### src/rtl/pipelined_control_unit.sv
// pipelined_control_unit
//   Decodes the ID-stage opcode into a 9-bit control word and carries it
//   through the ID/EX, EX/MEM and MEM/WB registers. It also detects hazards,
//   applies external stalls and branch/jump flushes, and can drive operand
//   forwarding selects.
//   Optional feature macro: FORWARD_EN. When it is defined, EX/MEM and MEM/WB
//   forwarding is enabled and only load-use hazards stall. When it is
//   undefined, fwd_a/fwd_b stay at 00 and any RAW dependence on an ID/EX or
//   EX/MEM producer stalls the ID instruction.
//   Control word: {ResultSrc,MemRead,MemWrite,ALUSrc,ImmSrc[1:0],RegWrite,Branch,Jump}
module pipelined_control_unit #(
    parameter int OPCODE_W = 4,
    parameter int REG_AW   = 4
) (
    input  logic                clk,
    input  logic                rst_n,
    input  logic                id_valid,
    input  logic [OPCODE_W-1:0] id_opcode,
    input  logic [REG_AW-1:0]   id_rs1,
    input  logic [REG_AW-1:0]   id_rs2,
    input  logic [REG_AW-1:0]   id_rd,
    input  logic                stall_ext,
    input  logic                flush,
    output logic                hazard_stall,
    output logic [8:0]          ex_ctrl,
    output logic [REG_AW-1:0]   ex_rd,
    output logic [8:0]          mem_ctrl,
    output logic [REG_AW-1:0]   mem_rd,
    output logic [8:0]          wb_ctrl,
    output logic [REG_AW-1:0]   wb_rd,
    output logic [1:0]          fwd_a,
    output logic [1:0]          fwd_b
);

    localparam logic [8:0] CTRL_NOP = 9'b0000_11_000;
    localparam int BIT_MEMREAD  = 7;
    localparam int BIT_REGWRITE = 2;

    // An opcode with any bit set above bit 3 is not part of the ISA and
    // decodes as NOP. An invalid ID slot also decodes as NOP.
    function automatic logic [8:0] decode(input logic valid,
                                          input logic [OPCODE_W-1:0] op);
        logic [8:0] c;
        c = CTRL_NOP;
        if (valid && ((op >> 4) == '0)) begin
            case (op[3:0])
                4'h0, 4'h1, 4'h2,
                4'h3, 4'h4, 4'h5: c = 9'b0000_11_100;
                4'h6:             c = 9'b0001_10_100;
                4'h7:             c = 9'b1101_01_100;
                4'h8:             c = 9'b0011_01_000;
                4'h9:             c = 9'b0001_01_100;
                4'hA:             c = 9'b0001_00_100;
                4'hB, 4'hC:       c = 9'b0000_01_010;
                4'hD:             c = 9'b0000_00_001;
                default:          c = CTRL_NOP;
            endcase
        end
        return c;
    endfunction

    logic [8:0] id_ctrl;
    logic       ex_prod;
    logic       mem_prod;
    logic       load_use;
    logic       raw_dep;
    logic       flush_live;
    logic       bubble;

`ifdef FORWARD_EN
    logic [REG_AW-1:0] ex_rs1;
    logic [REG_AW-1:0] ex_rs2;
    logic              wb_prod;
`endif

    // Only a RegWrite field with a nonzero rd counts as a producer.
    always_comb begin
        id_ctrl  = decode(id_valid, id_opcode);
        ex_prod  = ex_ctrl[BIT_REGWRITE] && (ex_rd != '0);
        mem_prod = mem_ctrl[BIT_REGWRITE] && (mem_rd != '0);
        load_use = ex_ctrl[BIT_MEMREAD] && (ex_rd != '0) &&
                   ((ex_rd == id_rs1) || (ex_rd == id_rs2));
    end

`ifdef FORWARD_EN
    // Forwarding covers every RAW except a load-use, so nothing else stalls.
    // EX/MEM is the younger producer and wins ties.
    always_comb begin
        raw_dep = 1'b0;
        wb_prod = wb_ctrl[BIT_REGWRITE] && (wb_rd != '0);
        fwd_a   = 2'b00;
        fwd_b   = 2'b00;
        if (mem_prod && (mem_rd == ex_rs1))     fwd_a = 2'b10;
        else if (wb_prod && (wb_rd == ex_rs1))  fwd_a = 2'b01;
        if (mem_prod && (mem_rd == ex_rs2))     fwd_b = 2'b10;
        else if (wb_prod && (wb_rd == ex_rs2))  fwd_b = 2'b01;
    end
`else
    // Without forwarding, the ID instruction waits until its producers reach WB.
    always_comb begin
        fwd_a   = 2'b00;
        fwd_b   = 2'b00;
        raw_dep = ((id_rs1 != '0) &&
                   ((ex_prod && (ex_rd == id_rs1)) || (mem_prod && (mem_rd == id_rs1)))) ||
                  ((id_rs2 != '0) &&
                   ((ex_prod && (ex_rd == id_rs2)) || (mem_prod && (mem_rd == id_rs2))));
    end
`endif

    // A flush that arrives during an external stall is ignored, because the
    // source keeps holding it. A live flush kills the ID instruction, so that
    // instruction can never cause a stall.
    always_comb begin
        flush_live   = flush && !stall_ext;
        hazard_stall = id_valid && !flush_live && (load_use || raw_dep);
        bubble       = flush_live || hazard_stall;
    end

    // Pipeline registers: hold everything on stall_ext, otherwise advance and
    // insert a NOP into ID/EX on a flush or a hazard.
    always_ff @(posedge clk or negedge rst_n) begin
        if (!rst_n) begin
            ex_ctrl  <= CTRL_NOP;
            ex_rd    <= '0;
            mem_ctrl <= CTRL_NOP;
            mem_rd   <= '0;
            wb_ctrl  <= CTRL_NOP;
            wb_rd    <= '0;
`ifdef FORWARD_EN
            ex_rs1   <= '0;
            ex_rs2   <= '0;
`endif
        end else if (!stall_ext) begin
            mem_ctrl <= ex_ctrl;
            mem_rd   <= ex_rd;
            wb_ctrl  <= mem_ctrl;
            wb_rd    <= mem_rd;
            if (bubble || !id_valid) begin
                ex_ctrl <= CTRL_NOP;
                ex_rd   <= '0;
`ifdef FORWARD_EN
                ex_rs1  <= '0;
                ex_rs2  <= '0;
`endif
            end else begin
                ex_ctrl <= id_ctrl;
                ex_rd   <= id_rd;
`ifdef FORWARD_EN
                ex_rs1  <= id_rs1;
                ex_rs2  <= id_rs2;
`endif
            end
        end
    end

    wire unused_ok = ex_prod;

endmodule

### config.mk
export PLATFORM = asap7
export DESIGN_NAME = pipelined_control_unit
export DESIGN_NICKNAME = d
export VERILOG_FILES = /design/src/rtl/pipelined_control_unit.sv
export SDC_FILE = /design/constraint.sdc
export NUM_CORES = 1
export LEC_CHECK = 0
export ABC_CLOCK_PERIOD_IN_PS = 160
export BUFFER_PORTS_ARGS = -buffer_cell BUFx3_ASAP7_75t_R
export CORE_UTILIZATION = 25
export CORNER = BC
export DETAILED_ROUTE_END_ITERATION = 8
export HOLD_SLACK_MARGIN = 10.0
export PLACE_DENSITY = 0.53
export REMOVE_ABC_BUFFERS = 1
export SYNTH_ARGS = -nofsm -noshare
export SYNTH_HDL_FRONTEND = slang
export SYNTH_SLANG_ARGS = --single-unit
### constraint.sdc
# times in ps, capacitances in fF
create_clock -name clk -period 160 [get_ports clk]
set_input_delay 24 -clock clk [delete_from_list [all_inputs] [get_ports clk]]
set_output_delay 24 -clock clk [all_outputs]
set_load 2 [all_outputs]
**Word-level counts from Yosys, hierarchy flattened**

Memories as Yosys holds them, arrays and structs flattened.
Index checks and enable logic that the tools add are counted.

- Equality and inequality tests: 4
- Mux-type cells: 3
- Reductions and logical operators: 27

Operators with widths:

| operator | number |
|---|---|
| $mux 9 | 2 |
| $eq 4x4->1 | 4 |
| $reduce_bool 4->1 | 4 |
| $logic_and 1x1->1 | 13 |
| $logic_or 1x1->1 | 7 |
| $mux 4 | 1 |
| $logic_not 1->1 | 3 |

- Bits in registers: 39
- Bits in read-only memories: 144
- Output and inout bits: 44
- Word-level logic and storage cells: 41
- Memories: 1

Memories:

| memory | depth | bits a word | read ports | clocked after Yosys merged registers in | wr ports | line | source |
|---|---|---|---|---|---|---|---|
| (no name shown) | 16 | 9 | 1 | 0 | 0 | 46 | `case (op[3:0])` |

**Logic depth before layout (Yosys ltp)**

Gate-level depths: netlist of the first run.

- Word-level depth: 11
- Mapped depth: 6

**Worst setup path after synthesis of the first run**

Ideal clock, no wire load.

- Kind: register -> output
- Start point: register ex_rd[2]
- End point: output port hazard_stall
- Data arrival time: 154.7 ps
- Slack: -18.7 ps
- Stages on the path, launching flop included: 6
- Path buffers: 0
- Cell sequence: DFFASRHQNx1 XNOR2x2 OR4x1 AO221x1 AND2x4 NOR2x1

- Cells in the longest elaborated chain, start to end: 8

RTL lines:

| element | line | source |
|---|---|---|
| start, declared | 26 | `output logic [REG_AW-1:0] ex_rd,` |
| start signal, assigned | 147 | `ex_rd <= id_rd;` |
| $reduce_bool 4->1 | 79, 81 |  |
| $logic_and 1x1->1 | 79 | `ex_prod = ex_ctrl[BIT_REGWRITE] && (ex_rd != '0);` |
| $logic_and 1x1->1 (on tied branches) | 104, 106 |  |
| $logic_or 1x1->1 (on tied branches) | 104, 106 |  |
| $logic_and 1x1->1 (on tied branches) | 103, 105 |  |
| $logic_or 1x1->1 | 104 | `((ex_prod && (ex_rd == id_rs1)) \|\| (mem_prod && (mem_rd == id_rs1)))) \|\|` |
| $logic_or 1x1->1 (*) | 115 | `hazard_stall = id_valid && !flush_live && (load_use \|\| raw_dep);` |
| $logic_and 1x1->1 (*) | 115 |  |
| end, declared | 24 | `output logic hazard_stall,` |

Every way passes the cells marked *; elsewhere a longest branch is shown, timed or not.

**Worst setup path after layout of the first run**

- Start point: register ex_rd[0]
- End point: output port hazard_stall

The elaborated chain is that of the path after synthesis.

==> results.txt, run 1 <==
status: finished with violations
failing checks: setup timing
CTS tree: built
Non-Filler Instances: 398
top cell type's share of synthesized area: 0.480
Setup crit start kind: flip-flop
Max Cap Violations: 0
crit path max-delay cell type: DFFASRHQNx1
reg2reg start: ex_rd[0]
critical path, cell by cell: XNOR2x2 > OR4x1 > AO221x1 > AND2x4 > NOR2x1 > BUFx3
CP required: 136 ps
RSZ-0062 raised after global routing: true
first-pass GRT wire length: 989 µm
Routed WL: 626 µm
crit-path max FO: 4
largest net degree at the start of global routing: 55
Storage cell area: 13.6 µm²
most frequent cells in the layout: BUFx3 (70), DFFASRHQNx1 (36), TIEHIx1 (36)
pre-CTS setup slack: -30.2 ps
max-slew violations: 0
drt wl/cell: 1.57 µm
GRT Util Overall: 0.0477
Min-Delay Path Depth: 3
Core Box Area: 112 µm²
commonest non-fill, non-tap cell in the layout: BUFx3
Avg Vias per Cell: 5.37
TritonCTS Buffers: 5
Power Density: 21100 nW/µm²
worst r2r dst: ex_ctrl[0]
vias in the first global route: 2032
Core Util, Final: 0.359
VDD IR max: 5120 µV
final period utilization: 1.48
Initial Util: 0.254
first drt pass iteration count: 3
die height: 12.7 µm
top cells by area, synth: DFFASRHQNx1 (48%), XNOR2x2 (9.0%), OA21x2 (9.0%), NAND2x1 (8.3%), INVx1 (6.2%)
fmax: 4.24 GHz
Worst Reg2Reg Path Length in Cells: 8
dpl hpwl: 446 µm
Worst path top cell family by delay: flip-flops
post-synthesis cell type count: 25
Detail Route Antenna Nets: 0
clock root cell: BUFx4
WP buf/inv: 1
R2R setup slack: -54 ps
leading area contributor after synthesis: DFFASRHQNx1
Starting DRT DRC Count: 30
worst hold path startpoint: id_opcode[3]
sequential cell area fraction in the yosys report: 0.480
Area Growth Syn to Fin: 41.4%
Worst Path Arrival: 212 ps
Clock Tree Buf Depth: 2
IO buf count: 60
Placed Cells: 367
row count: 39
Final WS setup: -76.1 ps
Inserted Diodes: 0
slew margin rel.: 0.662
Least-Margin Pin Slew: 108 ps
min Tclk post-route: 236 ps
nets@finish: 340
Synth Cell Area: 28.4 µm²
Multi-input gate area: 11.7 µm²
Sink Count: 36
final-report hold violation count: 0
clk_skew: 2.61 ps
chip width: 12.7 µm
# H-tree levels: 2
die area: 160 µm²
clock latency on the worst-skew pair: 41 ps
yosys warns: 1
Boundary Pins: 65
HP Class: in2reg
static leakage: 22.0 nW
FILL cells: 575
# setup viols final: 13
gpl congestion: 0.506
critical path class: reg2out
Hold Path Sink: ex_ctrl[1]
kind of capture point of the worst setup path: output pin
Synth Register Bits: 36
GR Overflow Total: 0
layout cell share with drive strength beyond 1: 0.472
vias post-DR: 2137
Gate Count Post-Synth: 201
max incr delay on CP: 53 ps
clock transition at the registers of the reported paths: 17 ps
DRC violations left: 0
Mapped Avg Cell Area: 0.141 µm²
[synth_stat cells]
cell type,number
AND2x2,1
AND2x4,1
AND3x1,1
AND3x2,1
AND4x1,3
AND4x2,1
AO21x1,4
AO21x2,1
AO221x1,1
AO32x1,10
AOI211x1,1
AOI22x1,2
BUFx2,17
DFFASRHQNx1,36
INVx1,40
NAND2x1,27
NOR2x1,3
OA21x2,25
OAI21x1,2
OR2x2,1
OR4x1,4
TIEHIx1,1
TIELOx1,1
XNOR2x2,16
XOR2x2,1
[flip-flops by register name, summed over array words and instances (netlist names)]
signal / flops
ex_ctrl: 8
mem_ctrl: 8
wb_rd: 4
wb_ctrl: 8
mem_rd: 4
ex_rd: 4
[worst max path at each step]
| stage | start | to | cells past startpoint |
|---|---|---|---|
| final | ex_rd[0] | hazard_stall | 6 |
| after CTS | ex_rd[0] | hazard_stall | 6 |
| after detailed placement | ex_rd[0] | hazard_stall | 6 |
| after floorplan | ex_rd[2] | hazard_stall | 5 |
| after global routing | ex_rd[0] | hazard_stall | 6 |
| after global placement | ex_rd[2] | hazard_stall | 6 |
[through the flow]
step	area, µm²	hold WS (ps)	power, W	TNS [ps]
after floorplan	28.9	-1.79	0.000482	-121
after global placement	37.3	38.4	0.000598	-280
after detailed placement	37.3	38.2	0.000599	-284
after CTS	39.9	12.2	0.000852	-454
after global routing	40.2	12.1	0.000878	-614
final	40.2	12.8	0.000847	-566
[tightest hold or removal path: stages]
cell	delay, ps
BUFx2	10
BUFx3	15
AO32x1	17
[layout make-up]
| class | instances | area share |
|---|---|---|
| Multi-Input combinational cell | 106 | 0.291 |
| Inverter | 40 | 0.0457 |
| Sequential cell | 36 | 0.339 |
| Tap cell | 78 | 0.0566 |
| Timing Repair Buffer | 90 | 0.203 |
| Clock buffer | 8 | 0.0207 |
| Tie cell | 40 | 0.0435 |
[power breakdown]
part	total, W	internal [W]	switching, W
clock network	0.000232	0.000119	0.000113
registers	0.000326	0.000299	0.0000269
logic	0.000289	0.000165	0.000124
total	0.000847	0.000583	0.000264
[cell families (layout without fill, tap and decap cells)]
logic type                after synthesis  after routing  share of synthesized area
buffers and inverters                  57            138                      0.105
AOI/OAI and AO/OA                      46             46                      0.176
and+or+nand+nor                        43             43                      0.139
DFF                                    36             36                      0.480
xor gates and xnor gates               17             17                     0.0959
other                                   2             40                    0.00308
[repair_timing]
item	CTS	global route
setup buffers	5	2
cloned	0	0
hold buffers	16	0
pin swaps	6	6
hold endpoints to repair	42	0
resized for setup	7	4
endpoints found under the setup margin	17	19
[layer usage]
metal	vias up	global-route usage	share of wire	wire length, µm
M7	-	0	0	0
M4	37	0.0187	0.070	44
M6	0	0	0	0
M3	107	0.0917	0.46	291
M1	828	-	-	-
M5	0	0.0157	0.040	25
M2	1165	0.108	0.42	263
Note: power is estimated with default switching activity, not from simulation.
==> inputs of run 2 (changes only) <==
--- a/config.mk
+++ b/config.mk
@@ -10,9 +10,10 @@
 export CORE_UTILIZATION = 25
 export CORNER = BC
 export DETAILED_ROUTE_END_ITERATION = 8
-export HOLD_SLACK_MARGIN = 10.0
+export HOLD_SLACK_MARGIN = 3.0
 export PLACE_DENSITY = 0.53
 export REMOVE_ABC_BUFFERS = 1
+export SKIP_LAST_GASP = 1
 export SYNTH_ARGS = -nofsm -noshare
 export SYNTH_HDL_FRONTEND = slang
 export SYNTH_SLANG_ARGS = --single-unit
==> run 2 against run 1 <==
Effect of this change:
- the flow still finishes with violations (setup timing)
- hold slack lost 9.7 ps
- via count shrank 1.2%
- utilization shrank 0.72 points
- critical path depth is the same
- clock power is essentially flat
- power shrank 0.83%
- critical path type unchanged
- highest routed layer unchanged
==> results.txt, run 2 (synthesized netlist as in run 1, its figures left out) <==
Routed WL: 610 µm
clock root cell: BUFx4
max incr delay on CP: 53 ps
critical path, cell by cell: XNOR2x2 > OR4x1 > AO221x1 > AND2x4 > NOR2x1 > BUFx3
status: finished with violations
failing checks: setup timing
Total Neg Setup Slack: -563 ps
first-pass GRT wire length: 966 µm
pre-CTS setup slack: -30.2 ps
nets@finish: 330
RSZ-0062 raised after global routing: true
GRT Util Overall: 0.0464
GR Overflow Total: 0
drt wl/cell: 1.57 µm
layout cell share with drive strength beyond 1: 0.455
Area Growth Syn to Fin: 38.6%
most frequent cells in the layout: BUFx3 (71), DFFASRHQNx1 (36), TIEHIx1 (36)
Worst Reg2Reg Path Length in Cells: 8
Placed Cells: 367
crit-path max FO: 4
Core Util, Final: 0.352
Setup crit start kind: flip-flop
final hold slack: 3.08 ps
Power Density: 21300 nW/µm²
max-slew violations: 0
DRC violations left: 0
# setup viols final: 13
HP Class: in2async
critical path class: reg2out
Least-Margin Pin Slew: 99.8 ps
Non-Filler Instances: 388
Clock Tree Buf Depth: 2
vias in the first global route: 1994
VDD IR max: 5110 µV
Core Box Area: 112 µm²
fmax: 4.24 GHz
slew margin rel.: 0.688
Sink Count: 36
final-report hold violation count: 0
Boundary Pins: 65
gpl congestion: 0.506
clock transition at the registers of the reported paths: 17 ps
die area: 160 µm²
final period utilization: 1.48
Worst Path Arrival: 212 ps
die height: 12.7 µm
commonest non-fill, non-tap cell in the layout: BUFx3
clk_skew: 2.84 ps
chip width: 12.7 µm
CP required: 136 ps
routing usage on M2: 0.105
TritonCTS Buffers: 5
crit path max-delay cell type: DFFASRHQNx1
clock latency on the worst-skew pair: 41 ps
row count: 39
first drt pass iteration count: 4
Initial Util: 0.254
M3 Track Usage GR: 0.0893
# H-tree levels: 2
Starting DRT DRC Count: 19
min Tclk post-route: 236 ps
vias post-DR: 2111
IO buf count: 60
M4 Usage GRT: 0.0182
biggest registers after layout: ex_ctrl (8), mem_ctrl (8), wb_ctrl (8)
Inserted Diodes: 0
Detail Route Antenna Nets: 0
GRT busiest layer: M2
Avg Vias per Cell: 5.44
dpl hpwl: 446 µm
kind of capture point of the worst setup path: output pin
largest net degree at the start of global routing: 55
Final WS setup: -76.0 ps
Max Cap Violations: 0
static leakage: 21.4 nW
CTS tree: built
## run 2: cell count changes in the layout (fill, tap and decap cells not counted), sizes merged
cell and delta:
BUF -10
## run 2: report_power, final
part	switching (W)	internal, W	leakage, nW
clock network	0.000113	0.000119	0.620
logic	0.000122	0.000160	16.7
registers	0.0000269	0.000299	4.17
total	0.000262	0.000578	21.4
## run 2: per-stage QoR
stage / power [W] / area (µm²)
global route: 0.000871 / 39.4
detailed placement: 0.000599 / 37.3
finish: 0.000840 / 39.4
global placement: 0.000598 / 37.3
CTS: 0.000846 / 39.1
floorplan: 0.000482 / 28.9
## run 2: worst max-delay path: cells and delay by family (launching register included)
family,cells,cell delay [ps]
XOR/XNOR,1,28
AND/OR/NAND/NOR,3,50
flip-flops,1,53
AO/OA/AOI/OAI,1,25
buffers and inverters,1,14
## run 2: metal layers
| metal | vias up | wire [µm] |
|---|---|---|
| M2 | 1149 | 256 |
| M4 | 37 | 44 |
| M7 | - | 0 |
| M5 | 0 | 26 |
| M6 | 0 | 0 |
| M1 | 808 | - |
| M3 | 117 | 283 |
## run 2: final cells by class
type | instances | area [µm²]
clock buffer | 8 | 0.831
inverter | 40 | 1.82
sequential | 36 | 13.6
tie | 40 | 1.75
fill | 572 | 72.6
multi-input combinational | 106 | 11.7
timing repair buffer | 80 | 7.38
tap | 78 | 2.27
## run 2: repair_timing
| action | 4_1_cts | 5_1_grt |
|---|---|---|
| hold endpoints to repair | 35 | 0 |
| setup buffers | 5 | 2 |
| pin swaps | 6 | 6 |
| hold buffers | 6 | 0 |
| setup endpoints to repair | 17 | 19 |
| resized for setup | 5 | 4 |
## run 2: path summary, 6_finish.rpt
kind | startpoint | endpoint | slack, ps
max | ex_rd[0] | hazard_stall | -76
min | rst_n | wb_rd[0] | 3
max reg2reg | ex_rd[0] | ex_ctrl[0] | -53
min reg2reg | ex_ctrl[3] | ex_ctrl[3] | 40
max in group asynchronous | rst_n | ex_ctrl[4] | 113
min in group clk | stall_ext | mem_ctrl[7] | 6
==> inputs of run 3 (changes only) <==
--- a/config.mk
+++ b/config.mk
@@ -7,11 +7,13 @@
 export LEC_CHECK = 0
 export ABC_CLOCK_PERIOD_IN_PS = 160
 export BUFFER_PORTS_ARGS = -buffer_cell BUFx3_ASAP7_75t_R
+export CORE_ASPECT_RATIO = 0.9
 export CORE_UTILIZATION = 25
 export CORNER = BC
 export DETAILED_ROUTE_END_ITERATION = 8
 export HOLD_SLACK_MARGIN = 3.0
 export PLACE_DENSITY = 0.53
+export RECOVER_POWER = 100
 export REMOVE_ABC_BUFFERS = 1
 export SKIP_LAST_GASP = 1
 export SYNTH_ARGS = -nofsm -noshare
==> run 3 against run 2 <==
Effect of this change:
- the flow still finishes with violations (setup timing)
- global-route usage is 0.19 points higher
- first-iteration DRC count up 84%
- via count rose by 1.4%
- hold slack better by 3.9 ps
- count of clock-buffer cells in the layout unchanged
- power rose by 7.7%
- fmax rose by 0.62%
- clock power grew 32%
- register-to-register slack worse by 20 ps
- sequential power barely moved
- die area hardly changed
- flip-flop and latch count is the same
- largest cell class unchanged
==> results.txt, run 3 (synthesized netlist as in run 1, its figures left out) <==
Worst Path Arrival: 211 ps
FILL cells: 583
Boundary Pins: 65
vias post-DR: 2140
Max Cap Violations: 0
Final WS setup: -74.6 ps
DRC violations left: 0
most frequent cells in the layout: BUFx2 (47), INVx1 (36), DFFASRHQNx1 (36), TIEHIx1 (36), BUFx3 (35)
VDD IR max: 6320 µV
fmax: 4.26 GHz
dpl hpwl: 454 µm
final-report hold violation count: 0
# H-tree levels: 2
nets@finish: 336
Routed WL: 610 µm
Setup crit start kind: flip-flop
kind of capture point of the worst setup path: output pin
critical path, cell by cell: XNOR2x2 > OR4x1 > AO221x1 > AND2x4 > NOR2x1 > BUFx3
die height: 12.1 µm
vias in the first global route: 2062
chip width: 13.2 µm
RSZ-0062 raised after global routing: true
slew margin rel.: 0.576
biggest registers after layout: ex_ctrl (8), mem_ctrl (8), wb_ctrl (8)
clock root cell: BUFx4
reg2reg start: ex_rd[0]
GR Overflow Total: 0
crit path max-delay cell type: DFFASRHQNx1
layout cell share with drive strength beyond 1: 0.462
critical path class: reg2out
Inserted Diodes: 0
GRT Util Overall: 0.0483
Non-Filler Instances: 390
Sink Count: 36
Core Util, Final: 0.352
HP Class: in2reg
Detail Route Antenna Nets: 0
row count: 37
Power Density: 23000 nW/µm²
min Tclk post-route: 235 ps
largest net degree at the start of global routing: 37
worst r2r dst: ex_rd[3]
clock transition at the registers of the reported paths: 17 ps
Least-Margin Pin Slew: 136 ps
R2R setup slack: -73 ps
crit-path max FO: 4
max-slew violations: 0
Clock Tree Buf Depth: 2
IO buf count: 60
clock latency on the worst-skew pair: 42 ps
# setup viols final: 14
Worst Setup EP: hazard_stall
status: finished with violations
Placed Cells: 366
static leakage: 21.1 nW
final period utilization: 1.47
CTS tree: built
max incr delay on CP: 52 ps
first drt pass iteration count: 2
CP required: 136 ps
Core Box Area: 112 µm²
TritonCTS Buffers: 5
Finished Cell Area: 39.3 µm²
Worst Reg2Reg Path Length in Cells: 10
Starting DRT DRC Count: 35
drt wl/cell: 1.56 µm
failing checks: setup timing
gpl congestion: 0.509
Initial Util: 0.255
Avg Vias per Cell: 5.49
commonest non-fill, non-tap cell in the layout: BUFx2
first-pass GRT wire length: 1.00 mm
die area: 160 µm²
Area Growth Syn to Fin: 38.2%
Critical Path Source: ex_rd[0]
total power draw: 0.000904 W
clk_skew: 2.28 ps
area post-placement: 37.1 µm²
## run 3: timing repair
item | in CTS | in global routing
setup buffers | 8 | 3
pin swaps | 11 | 1
endpoints found under the setup margin | 16 | 17
endpoints found under the hold margin | 35 | 0
gates resized for setup | 8 | 3
hold buffers | 6 | 0
cloned | 0 | 0
## run 3: worst min path at each step
stage / cells after the start / end / slack, ps / from
after floorplan: 0 / ex_ctrl[3] / -2 / rst_n
after global placement: 1 / wb_rd[0] / 37 / rst_n
after detailed placement: 1 / wb_rd[0] / 39 / rst_n
after CTS: 2 / wb_rd[0] / 5 / rst_n
after global routing: 3 / ex_rd[1] / 7 / id_rd[1]
final: 3 / ex_rd[1] / 7 / id_rd[1]
## run 3: worst max-delay path, delay by kind of cell (launching register included)
| family | cells | cell delay, ps |
|---|---|---|
| XOR/XNOR | 1 | 28 |
| buffers and inverters | 1 | 14 |
| AO/OA/AOI/OAI | 1 | 25 |
| flip-flops | 1 | 52 |
| AND/OR/NAND/NOR | 3 | 49 |
## run 3: per-stage QoR
stage	setup WS, ps	TNS (ps)	hold WS (ps)
after floorplan	-18.7	-121	-1.79
after global placement	-29.9	-290	37.3
after detailed placement	-31.3	-308	38.8
after CTS	-75.5	-736	5.01
after global routing	-82.0	-839	7.18
final	-74.6	-743	6.98
## run 3: final cells by class
| type | instances | area [µm²] | share of cell area |
|---|---|---|---|
| clock buffers | 8 | 1.15 | 0.0293 |
| multi-input cells | 106 | 11.7 | 0.298 |
| inverters | 40 | 1.81 | 0.0460 |
| repair buffers | 86 | 7.07 | 0.180 |
| tie cells | 40 | 1.75 | 0.0445 |
| well taps | 74 | 2.16 | 0.0549 |
| flip-flops and latches | 36 | 13.6 | 0.347 |
## run 3: metal layers
layer | wire length (µm) | track usage | vias to the layer above
M2 | 260 | 0.112 | 1157
M4 | 46 | 0.0192 | 42
M6 | 0 | 0 | 0
M7 | 0 | 0 | -
M1 | - | - | 820
M3 | 279 | 0.0914 | 121
M5 | 23 | 0.0146 | 0
## run 3: report_power, final
group	switching [W]	internal [W]
Clock	0.000120	0.000187
Combinational	0.000122	0.000151
Sequential	0.0000262	0.000299
